==> src/rtl/rca_arith_pkg.sv <==
// Shared types for the sequential arithmetic library (divider side).
package rca_arith_pkg;

    typedef enum logic [1:0] {
        ST_IDLE = 2'd0,
        ST_RUN  = 2'd1,
        ST_DONE = 2'd2
    } state_e;

    // Width of the per-bit step counter for a given operand width.
    function automatic int cnt_width(input int w);
        return (w > 1) ? $clog2(w) : 1;
    endfunction

endpackage

==> src/rtl/rca_div_step.sv <==
// One restoring-division step: shift in the next dividend bit, then try
// subtracting the divisor with a ripple-carry adder (inverted D, carry-in 1).
// The remainder is held to W+1 bits by the caller; the subtract runs one bit
// wider so its carry-out is a clean "no borrow" indication.
import rca_arith_pkg::*;

module div_step #(
    parameter int W = 32
) (
    input  logic [W:0]   r_i,
    input  logic         bit_i,
    input  logic [W-1:0] d_i,
    output logic [W:0]   r_o,
    output logic         q_o
);

    logic [W+1:0] r_sh;
    logic [W+1:0] d_inv;
    logic [W+1:0] diff;
    logic [W+2:0] carry;

    assign r_sh  = {r_i, bit_i};
    assign d_inv = ~{2'b00, d_i};

    // Ripple-carry subtract r_sh - d, bit by bit.
    always_comb begin
        carry    = '0;
        diff     = '0;
        carry[0] = 1'b1;
        for (int i = 0; i <= W + 1; i++) begin
            diff[i]      = r_sh[i] ^ d_inv[i] ^ carry[i];
            carry[i + 1] = (r_sh[i] & d_inv[i]) | (carry[i] & (r_sh[i] ^ d_inv[i]));
        end
    end

    // Carry-out set means no borrow: keep the difference, quotient bit is 1.
    assign q_o = carry[W+2];
    assign r_o = q_o ? diff[W:0] : r_sh[W:0];

endmodule

==> src/rtl/rca_div.sv <==
// Sequential radix-2 restoring divider: 2W-bit dividend by W-bit divisor,
// one quotient bit per clock, start/done handshake, registered results.
//
// state | meaning
// IDLE  | waiting for start; previous results held
// RUN   | shifting out one quotient bit per cycle
// DONE  | results valid, done pulse high for this single cycle
import rca_arith_pkg::*;

module rca_div #(
    parameter int DATA_WIDTH = 32
) (
    input  logic                      clk,
    input  logic                      rst_n,
    input  logic                      enable,
    input  logic                      start,
    input  logic [2*DATA_WIDTH-1:0]   in_div_a,
    input  logic [DATA_WIDTH-1:0]     in_div_b,
    output logic                      busy,
    output logic                      done,
    output logic [DATA_WIDTH-1:0]     out_div_quot,
    output logic [DATA_WIDTH-1:0]     out_div_rem,
    output logic                      out_div_ovf
);

    localparam int W  = DATA_WIDTH;
    localparam int CW = cnt_width(DATA_WIDTH);

    state_e        state_q;
    logic [CW-1:0] cnt_q;
    logic [W:0]    r_q;
    logic [W-1:0]  q_q;
    logic [W-1:0]  d_q;
    logic [W-1:0]  quot_q;
    logic [W-1:0]  rem_q;
    logic          ovf_q;
    logic          done_q;
    logic          busy_q;

    logic [W:0]    r_d;
    logic          qbit_d;
    logic [W-1:0]  q_d;

    div_step #(.W(W)) u_step (
        .r_i   (r_q),
        .bit_i (q_q[W-1]),
        .d_i   (d_q),
        .r_o   (r_d),
        .q_o   (qbit_d)
    );

    assign q_d = {q_q[W-2:0], qbit_d};

    // Control FSM with datapath and registered outputs; enable low clears everything.
    always_ff @(posedge clk or negedge rst_n) begin
        if (!rst_n) begin
            state_q <= ST_IDLE;
            cnt_q   <= '0;
            r_q     <= '0;
            q_q     <= '0;
            d_q     <= '0;
            quot_q  <= '0;
            rem_q   <= '0;
            ovf_q   <= 1'b0;
            done_q  <= 1'b0;
            busy_q  <= 1'b0;
        end else if (!enable) begin
            state_q <= ST_IDLE;
            cnt_q   <= '0;
            r_q     <= '0;
            q_q     <= '0;
            d_q     <= '0;
            quot_q  <= '0;
            rem_q   <= '0;
            ovf_q   <= 1'b0;
            done_q  <= 1'b0;
            busy_q  <= 1'b0;
        end else begin
            case (state_q)
                ST_IDLE: begin
                    done_q <= 1'b0;
                    if (start) begin
                        d_q <= in_div_b;
                        // A high half >= D would need more than W quotient bits;
                        // D == 0 falls into the same comparison.
                        if ((in_div_b == '0) || (in_div_a[2*W-1:W] >= in_div_b)) begin
                            state_q <= ST_DONE;
                            quot_q  <= '1;
                            rem_q   <= '0;
                            ovf_q   <= 1'b1;
                            done_q  <= 1'b1;
                        end else begin
                            state_q <= ST_RUN;
                            busy_q  <= 1'b1;
                            r_q     <= {1'b0, in_div_a[2*W-1:W]};
                            q_q     <= in_div_a[W-1:0];
                            cnt_q   <= CW'(W - 1);
                            quot_q  <= '0;
                            rem_q   <= '0;
                            ovf_q   <= 1'b0;
                        end
                    end
                end
                ST_RUN: begin
                    r_q <= r_d;
                    q_q <= q_d;
                    if (cnt_q == '0) begin
                        state_q <= ST_DONE;
                        busy_q  <= 1'b0;
                        quot_q  <= q_d;
                        rem_q   <= r_d[W-1:0];
                        ovf_q   <= 1'b0;
                        done_q  <= 1'b1;
                    end else begin
                        cnt_q <= cnt_q - 1'b1;
                    end
                end
                ST_DONE: begin
                    state_q <= ST_IDLE;
                    done_q  <= 1'b0;
                end
                default: begin
                    state_q <= ST_IDLE;
                    busy_q  <= 1'b0;
                    done_q  <= 1'b0;
                end
            endcase
        end
    end

    assign busy         = busy_q;
    assign done         = done_q;
    assign out_div_quot = quot_q;
    assign out_div_rem  = rem_q;
    assign out_div_ovf  = ovf_q;

endmodule
==> config.mk <==
export PLATFORM = asap7
export DESIGN_NAME = rca_div
export DESIGN_NICKNAME = d
export VERILOG_FILES = /design/src/rtl/rca_arith_pkg.sv /design/src/rtl/rca_div_step.sv /design/src/rtl/rca_div.sv
export SDC_FILE = /design/constraint.sdc
export NUM_CORES = 1
export LEC_CHECK = 0
export ABC_AREA = 1
export BUFFER_PORTS_ARGS = -buffer_cell BUFx2_ASAP7_75t_R
export CAP_MARGIN = 15
export CORE_MARGIN = 0.5
export CORE_UTILIZATION = 59
export CORNER = BC
export CTS_CLUSTER_SIZE = 24
export DETAILED_ROUTE_END_ITERATION = 8
export PLACE_DENSITY = 0.85
export SLEW_MARGIN = 10
export SYNTH_ARGS = -nofsm -noshare
export SYNTH_HDL_FRONTEND = slang
export SYNTH_SLANG_ARGS = --single-unit
export TNS_END_PERCENT = 50
==> constraint.sdc <==
# times in ps, capacitances in fF
create_clock -name clk -period 1220 [get_ports clk]
set_input_delay 122 -clock clk [delete_from_list [all_inputs] [get_ports clk]]
set_output_delay 122 -clock clk [all_outputs]
set_load 3 [all_outputs]
==> results.cfg, run 1 <==
[run_status]
status = complete, but fails checks
violations = max-slew violations

[critical_path]
critPathCaptureType = flop
critPathLaunchType = flop
cp_slowest_cell = DFFASRHQNx1
path_max_fanout = 11
arrival_ps = 1186
crit_required_ps = 1265
cpPeakStageDelay_ps = 39
path_class = flop to flop
worst_path_most_repeated_cell = INVx1

[power_and_ir_drop]
p_leak_nw = 81.8
ir_worst_vdd_v = 0.00197
switching_share_pct = 45.8
clkPwrFrac_pct = 18.3
p_per_area_nw_per_um2 = 5800
p_switching_mw = 0.466
p_int_mw = 0.552
power_frac_comb_pct = 49.4
seq_power_share_pct = 32.4

[floorplanning]
fp.coreArea_um2 = 254
start_util_pct = 59.5
floorplan.rows = 59
die_h_um = 17.0
dieWidth_um = 17.0
dieArea_um2 = 289
io_pins = 167

[global_route]
grt-ovfl-total = 0
gr-usage-all-layers_pct = 12.2
grt_pass1_vias = 9626
grt_pass1_wl_um = 4570
grt_max_degree = 136

[logic_synthesis]
synth_area_um2 = 151
synth_top_area_share_pct = 43.0
syn_avg_cell_area_um2 = 0.134
ys_seq_area_share_pct = 43.0
synth_cells = 1124
synth-seq-cells = 171
synth_top_area_cell = DFFASRHQNx1
ys_warn_count = 1
synth_cell_types = 36
synthArstFlopShare_pct = 100
yosysMostFrequentCell = INVx1
synth_ff_type = DFFASRHQNx1
synthTopCellsByCount = 207 x INVx1, 171 x DFFASRHQNx1, 150 x NAND2x1, 148 x AO21x1, 91 x NOR2x1
yosys-top-cells-area = DFFASRHQNx1 43%, NAND2x1 8.7%, AO21x1 8.6%

[job]
maxCapViolations = 0

[cells_and_area]
drive_above_1_share_pct = 20.5
synthToLayoutAreaGrowth_pct = 16.4
finalNetCount = 1559
stdcell_area_um2 = 176
n_antenna_cell = 0
final_cells = 1559
utilization_pct = 69.2

[timing]
fmax_ghz = 0.876
fin_crit_sh_pct = 93.5
finalHoldViolCount = 0
fin_ws_ps = 78.9
final_max_slew_viol_count = 23
fin_tns_setup_ps = 0
finClkSkew_ps = 5.41
setup_violations = 0
period_minus_slack_ps = 1141
rsz0062_at_grt = false
worst_pin_slew_ps = 328
maxSlewHeadroom_pct = -2.51

[routing]
drt_iter0_drc = 230
firstDrtPassIters = 4
wl_um = 2790
via_count = 10500
drtAntennaViolNets = 0
wl_per_cell_um = 1.79
viasPerCell = 6.74
drc = 0

[placement]
dpl-instance-area_um2 = 169
gp_congestion = 0.557
dp.final_hpwl_um = 1960
dp.cells = 1526
io_buffer_count = 166
place_ws_ps = 88.1

[cts]
clk_pin_slew_ps = 13
cts_buffers = 17
clock_latency_ps = 65
root_buffer = BUFx4
postCtsSetupBuffers = 0
clk_path_buf_depth = 2
clock_sinks = 171
cts_tree = built
ctsResizeCount = 0
postCtsHoldBufs = 0
htreeDepth = 4

[worst_hold_path]
min_path_type = flop to flop
## routing by layer
layer	GRT usage, %	routed length (um)	up-vias	share of wire, %
M1	-	-	3929	-
M6	0	0	0	0
M2	30.0	932	5667	33
M3	24.6	1420	812	51
M5	2.49	65	0	2.3
M4	3.00	376	103	13
M7	0	0	-	0
## final cells by class
cell class | count | area, um2
clock buffers | 18 | 3.60
multi-input cells | 681 | 70.9
well taps | 118 | 3.44
repair buffers | 175 | 13.3
fillers | 1301 | 78.2
tie cells | 171 | 7.48
clock inverters | 14 | 2.78
flip-flops and latches | 171 | 64.8
inverters | 211 | 9.30
## per-stage QoR
step	power [mW]	hold slack, ps
2_1_floorplan	0.769	35.9
5_1_grt	1.05	39.2
3_3_place_gp	0.823	37.8
3_5_place_dp	0.830	37.2
4_1_cts	1.02	38.0
6_report	1.02	38.2
## flip-flops by register name, summed over array words and instances, names as in the netlist
| name | flops |
|---|---|
| q_q | 32 |
| cnt_q | 5 |
| busy | 1 |
| done | 1 |
| d_q | 32 |
| state_q | 2 |
| out_div_quot | 32 |
| out_div_rem | 32 |
| out_div_ovf | 1 |
| r_q | 33 |
## logic make-up after synthesis
group	count (synthesis)	synth area share, %
DFF	171	43.0
AOI/OAI and AO/OA	355	24.5
and+or+nand+nor	275	16.2
other	1	0.0290
buffers and inverters	271	10.1
xor gates and xnor gates	12	1.28
adders and majority gates	39	4.89
## power by group through the flow
stage	Sequential, mW	Clock [mW]	Combinational (mW)
global placement	0.332	0	0.491
finish	0.330	0.186	0.502
CTS	0.330	0.188	0.498
floorplan	0.326	0	0.444
global route	0.334	0.194	0.525
detailed placement	0.333	0	0.496
## critical path, delay by kind of cell, from the launching register on
kind | cells | cell delay [ps]
AO/OA/AOI/OAI | 2 | 24
flip-flops | 1 | 39
AND/OR/NAND/NOR | 5 | 76
adder cells (fa/ha/maj) | 31 | 537
buffers and inverters | 34 | 439
## cell usage in the layout (no fill, tap or decap), types with 2 or more instances in the layout
cell type     Yosys  final
INVx1           207    206
DFFASRHQNx1     171    171
TIEHIx1           1    171
BUFx2            42    165
NAND2x1         150    150
AO21x1          148    148
NOR2x1           91     89
OAI21x1          76     76
AOI21x1          57     57
OA21x2           34     34
FAx1             31     31
AO32x1           16     16
BUFx10            0     16
AND3x1           13     13
AND2x2           11     11
XNOR2x2          10     10
OA211x2          10     10
MAJx2             8      8
BUFx3             8      6
INVx2             4      5
OAI22x1           5      5
INVx5             0      5
NOR2x2            1      3
AOI22x1           3      3
OR2x2             3      3
CKINVDCx5p33      0      3
CKINVDCx6p67      0      3
INVx4             0      3
BUFx6f            1      3
AO22x1            2      2
NAND3x1           2      2
AO221x1           2      2
XOR2x2            2      2
## final timing paths
check | start | endpoint | slack [ps] | depth (start not counted)
max in group asynchronous | rst_n | out_div_rem[0]$_DFFE_PN0P_ | 1005 | 2
hold / removal | r_q[32]$_DFFE_PN0P_ | r_q[32]$_DFFE_PN0P_ | 38 | 1
min in group asynchronous | rst_n | out_div_quot[6]$_DFFE_PN0P_ | 63 | 1
hold reg to reg | r_q[32]$_DFFE_PN0P_ | r_q[32]$_DFFE_PN0P_ | 38 | 1
setup / recovery | d_q[0]$_DFFE_PN0P_ | r_q[0]$_DFFE_PN0P_ | 79 | 72
setup reg to reg | d_q[0]$_DFFE_PN0P_ | r_q[0]$_DFFE_PN0P_ | 79 | 72
Note: power is estimated with default switching activity, not from simulation.
==> run 2, diff against run 1 <==
--- a/config.mk
+++ b/config.mk
@@ -9,11 +9,11 @@
 export BUFFER_PORTS_ARGS = -buffer_cell BUFx2_ASAP7_75t_R
 export CAP_MARGIN = 15
 export CORE_MARGIN = 0.5
-export CORE_UTILIZATION = 59
+export CORE_UTILIZATION = 30
 export CORNER = BC
 export CTS_CLUSTER_SIZE = 24
 export DETAILED_ROUTE_END_ITERATION = 8
-export PLACE_DENSITY = 0.85
+export PLACE_DENSITY = 0.51
 export SLEW_MARGIN = 10
 export SYNTH_ARGS = -nofsm -noshare
 export SYNTH_HDL_FRONTEND = slang
==> results.cfg, run 2 (synthesized netlist as in run 1, its figures left out) <==
[run_status]
status = completed

[cells_and_area]
finalNetCount = 1559
drive_above_1_share_pct = 20.4
final_cell_mix = 206 x INVx1, 171 x DFFASRHQNx1, 171 x TIEHIx1, 167 x BUFx2, 150 x NAND2x1
final_common_cell = INVx1
utilization_pct = 36.0
regMostFlops = r_q
final_cells = 1603
synthToLayoutAreaGrowth_pct = 18.0
n_antenna_cell = 0
stdcell_area_um2 = 178
largest_reg_flops = 33

[routing]
firstDrtPassIters = 3
wl_per_cell_um = 2.12
wl_um = 3390
drt_iter0_drc = 178
drtAntennaViolNets = 0
drc = 0
viasPerCell = 6.58
via_count = 10500

[cts]
clk_path_buf_depth = 2
clk_pin_slew_ps = 10
postCtsHoldBufs = 0
cts_buffers = 17
ctsResizeCount = 0
postCtsSetupBuffers = 0
clock_sinks = 171
root_buffer = BUFx8
cts_tree = built
htreeDepth = 4
clock_latency_ps = 66

[timing]
fmax_ghz = 0.878
finClkSkew_ps = 9.39
worst_pin_slew_ps = 211
final_max_slew_viol_count = 0
finalHoldViolCount = 0
rsz0062_at_grt = false
fin_tns_setup_ps = 0
maxSlewHeadroom_pct = 34.2
fin_ws_ps = 80.8
period_minus_slack_ps = 1139
fin_crit_sh_pct = 93.4
setup_violations = 0

[critical_path]
path_max_fanout = 22
arrival_ps = 1181
crit_required_ps = 1262
path_class = flop to flop
critPathCaptureType = flop
critPathLaunchType = flop
cpPeakStageDelay_ps = 38
worst_path_most_repeated_cell = INVx1
cp_slowest_cell = DFFASRHQNx1

[power_and_ir_drop]
seq_power_share_pct = 30.4
ir_worst_vdd_v = 0.00183
clkPwrFrac_pct = 23.2
p_per_area_nw_per_um2 = 6090
power_frac_comb_pct = 46.3
p_switching_mw = 0.465
p_int_mw = 0.618
p_leak_nw = 84.3
switching_share_pct = 42.9

[floorplanning]
floorplan.rows = 82
die_h_um = 23.4
io_pins = 167
dieWidth_um = 23.4
fp.coreArea_um2 = 495
dieArea_um2 = 549
start_util_pct = 30.5

[global_route]
grt_pass1_wl_um = 5290
grt_max_degree = 116
grt-ovfl-total = 0
grt_pass1_vias = 9742
gr-usage-all-layers_pct = 7.73

[placement]
place_ws_ps = 71.0
gp_congestion = 0.546
dp.cells = 1572
dpl-instance-area_um2 = 170
dp.final_hpwl_um = 2380
io_buffer_count = 166

[job]
maxCapViolations = 0

[worst_hold_path]
min_path_type = flop to flop
run 2: metal layers:
layer  track usage [%]  wire length, um  share of wire [%]
M7                   0                0                  0
M3                14.9             1640                 48
M6                   0                0                  0
M2                18.3             1420                 42
M5                2.35              108                3.2
M4                2.48              229                6.7
run 2: final timing paths:
check,slack [ps],depth (start not counted),start,end
min,38,1,r_q[32]$_DFFE_PN0P_,r_q[32]$_DFFE_PN0P_
max reg2reg,81,70,d_q[0]$_DFFE_PN0P_,r_q[11]$_DFFE_PN0P_
min reg2reg,38,1,r_q[32]$_DFFE_PN0P_,r_q[32]$_DFFE_PN0P_
min in group asynchronous,81,1,rst_n,out_div_quot[16]$_DFFE_PN0P_
max in group asynchronous,1008,2,rst_n,out_div_rem[20]$_DFFE_PN0P_
max,81,70,d_q[0]$_DFFE_PN0P_,r_q[11]$_DFFE_PN0P_
run 2: final cells by class:
type | instances | area (um2)
clock buffers | 26 | 6.91
fillers | 2456 | 317
well taps | 164 | 4.78
clock inverters | 4 | 0.306
inverters | 211 | 9.30
flip-flops and latches | 171 | 64.8
repair buffers | 175 | 13.4
multi-input cells | 681 | 71.0
tie cells | 171 | 7.48
run 2: power by group through the flow:
stage / Clock, mW / Sequential, mW / Combinational (mW)
3_5_place_dp: 0 / 0.334 / 0.505
4_1_cts: 0.256 / 0.331 / 0.506
5_1_grt: 0.264 / 0.335 / 0.531
6_report: 0.252 / 0.330 / 0.502
3_3_place_gp: 0 / 0.334 / 0.503
2_1_floorplan: 0 / 0.326 / 0.444
run 2: per-stage QoR:
stage                     total power, mW  hold slack, ps
after floorplan                     0.769            35.9
after global placement              0.837            37.7
after detailed placement            0.839            37.8
after CTS                            1.09            38.1
after global routing                 1.13            39.6
final                                1.08            38.0
run 2: worst max-delay path: cells and delay by family (launching register included):
family	cells	cell delay (ps)
simple gates	3	40
flops	1	38
buf+inv	33	454
fa+ha+maj	31	536
compound gates	3	42
==> run 3, diff against run 2 <==
--- a/config.mk
+++ b/config.mk
@@ -5,7 +5,6 @@
 export SDC_FILE = /design/constraint.sdc
 export NUM_CORES = 1
 export LEC_CHECK = 0
-export ABC_AREA = 1
 export BUFFER_PORTS_ARGS = -buffer_cell BUFx2_ASAP7_75t_R
 export CAP_MARGIN = 15
 export CORE_MARGIN = 0.5
==> constraint.sdc (replaced) <==
# times in ps, capacitances in fF
create_clock -name clk -period 1218 [get_ports clk]
set_input_delay 121.8 -clock clk [delete_from_list [all_inputs] [get_ports clk]]
set_output_delay 121.8 -clock clk [all_outputs]
set_load 3 [all_outputs]
==> results.cfg, run 3 <==
[run_status]
status = completed

[cts]
htreeDepth = 4
clock_latency_ps = 63
cts_tree = built
postCtsHoldBufs = 0
clock_sinks = 171
clk_path_buf_depth = 2
root_buffer = BUFx8
clk_pin_slew_ps = 11
cts_buffers = 17

[global_route]
gr-usage-all-layers_pct = 8.33
grt_pass1_vias = 10500
grt_max_degree = 108
grt-ovfl-total = 0
grt_pass1_wl_um = 5800

[critical_path]
path_max_fanout = 28
crit_start = q_q[31]$_DFFE_PN0P_
arrival_ps = 1198
rrSetupSlack_ps = 64
cpPeakStageDelay_ps = 54
critPathLaunchType = flop
cp_slowest_cell = DFFASRHQNx1
critPathCaptureType = flop
rr_worst_depth = 67
r2r_start = q_q[31]$_DFFE_PN0P_
worst_path_most_repeated_cell = FAx1
r2r-end = r_q[29]$_DFFE_PN0P_
crit_required_ps = 1262
path_class = flop to flop

[worst_hold_path]
hold_end = r_q[32]$_DFFE_PN0P_
worst_hold_path.num_cells = 1
min_from = r_q[32]$_DFFE_PN0P_
min_path_type = flop to flop

[power_and_ir_drop]
clkPwrFrac_pct = 35.0
p_int_mw = 0.469
p_switching_mw = 0.255
switching_share_pct = 35.2
seq_power_share_pct = 28.3
power_frac_comb_pct = 36.7
p_per_area_nw_per_um2 = 4030
ir_worst_vdd_v = 0.00128
p_leak_nw = 95.8

[floorplanning]
fp.coreArea_um2 = 505
die_h_um = 23.6
io_pins = 167
start_util_pct = 30.3
dieWidth_um = 23.6
dieArea_um2 = 555
floorplan.rows = 83

[timing]
fmax_ghz = 0.867
maxSlewHeadroom_pct = 18.8
setup_violations = 0
finClkSkew_ps = 9.22
final_max_slew_viol_count = 0
fin_tns_setup_ps = 0
period_minus_slack_ps = 1154
rsz0062_at_grt = false
worst_pin_slew_ps = 260
finalHoldViolCount = 0
fin_crit_sh_pct = 94.7

[routing]
viasPerCell = 7.03
via_count = 11400
drt_iter0_drc = 324
firstDrtPassIters = 4
wl_per_cell_um = 2.32
wl_um = 3770
drc = 0
drtAntennaViolNets = 0

[placement]
dp.final_hpwl_um = 2430
gp_congestion = 0.535
io_buffer_count = 166

[cells_and_area]
final_common_cell = INVx1
regMostFlops = r_q
synthToLayoutAreaGrowth_pct = 17.6
final_cell_mix = 213 x INVx1, 203 x AO21x1, 171 x DFFASRHQNx1, 171 x TIEHIx1, 169 x BUFx2
largest_reg_flops = 33
drive_above_1_share_pct = 36.0
n_antenna_cell = 0
utilization_pct = 35.6
finalNetCount = 1575

[logic_synthesis]
synth_top_area_share_pct = 42.5
synth_area_um2 = 153
synth-seq-cells = 171
synth_top_area_cell = DFFASRHQNx1
synth_cell_types = 42
syn_avg_cell_area_um2 = 0.132
synth_ff_type = DFFASRHQNx1
synth_cells = 1154
yosys-top-cells-area = DFFASRHQNx1 42%, AO21x1 12%, OA211x2 10%
synthArstFlopShare_pct = 100
ys_warn_count = 1
yosysMostFrequentCell = INVx1
ys_seq_area_share_pct = 42.5
synthTopCellsByCount = 213 x INVx1, 203 x AO21x1, 171 x DFFASRHQNx1, 132 x OA211x2, 108 x AND2x2

[job]
maxCapViolations = 0
==> run 3: layout make-up <==
class                           count  area (um2)
Tie cell                          171        7.48
Inverter                          213        9.32
Timing Repair Buffer              180        13.5
Tap cell                          166        4.84
Clock buffer                       29        7.06
Sequential cell                   171        64.8
Clock inverter                      3       0.262
Fill cell                        2490         325
Multi-Input combinational cell    690        72.3
==> run 3: power by group through the flow <==
stage,Combinational (mW),Clock [mW],Sequential (mW)
2_1_floorplan,0.221,0,0.205
3_3_place_gp,0.258,0,0.208
3_5_place_dp,0.259,0,0.208
4_1_cts,0.260,0.258,0.205
5_1_grt,0.281,0.266,0.206
6_report,0.266,0.254,0.205
==> run 3: stage by stage <==
stage	cell area, um2	hold WS (ps)	setup WS, ps	instances	power [mW]
5_1_grt	180	46.3	0.251	1623	0.752
3_5_place_dp	172	43.0	58.7	1584	0.467
4_1_cts	179	43.3	49.3	1616	0.723
3_3_place_gp	172	42.5	59.2	1584	0.466
6_report	180	45.1	64.0	1623	0.724
2_1_floorplan	160	40.3	139	1324	0.426
==> run 3: cell families after synthesis <==
logic type	synth area share, %
compound gates	26.6
xor+xnor	1.28
fa+ha+maj	4.57
buf+inv	10.3
flops	42.5
other cells	0.0286
simple gates	14.8
==> run 3: critical path, delay by kind of cell (launching register included) <==
kind	cells	cell delay (ps)
AOI/OAI and AO/OA	3	51
adders and majority gates	31	548
and+or+nand+nor	3	77
DFF	1	54
buffers and inverters	30	382
==> run 3: how the worst max path moves through the flow <==
stage	slack (ps)	endpoint	cells after the start
detailed placement	59	out_div_rem[30]$_DFFE_PN0P_	68
global placement	59	out_div_rem[24]$_DFFE_PN0P_	68
floorplan	139	out_div_rem[15]$_DFFE_PN0P_	69
finish	64	r_q[29]$_DFFE_PN0P_	67
global route	0.3	r_q[29]$_DFFE_PN0P_	68
CTS	49	r_q[29]$_DFFE_PN0P_	68
==> run 3: repair_timing <==
action | CTS | global route
resized for setup | 0 | 1
setup endpoints to repair | 0 | 34
setup buffers | 0 | 6
==> run 3: metal layers <==
layer | wire (um) | up-vias | share of wire [%] | track usage [%]
M7 | 0 | - | 0 | 0
M6 | 0 | 0 | 0 | 0
M5 | 85 | 0 | 2.3 | 1.98
M4 | 346 | 85 | 9.2 | 2.89
M3 | 1710 | 631 | 45 | 15.4
M2 | 1620 | 6541 | 43 | 20.9
M1 | - | 4145 | - | -
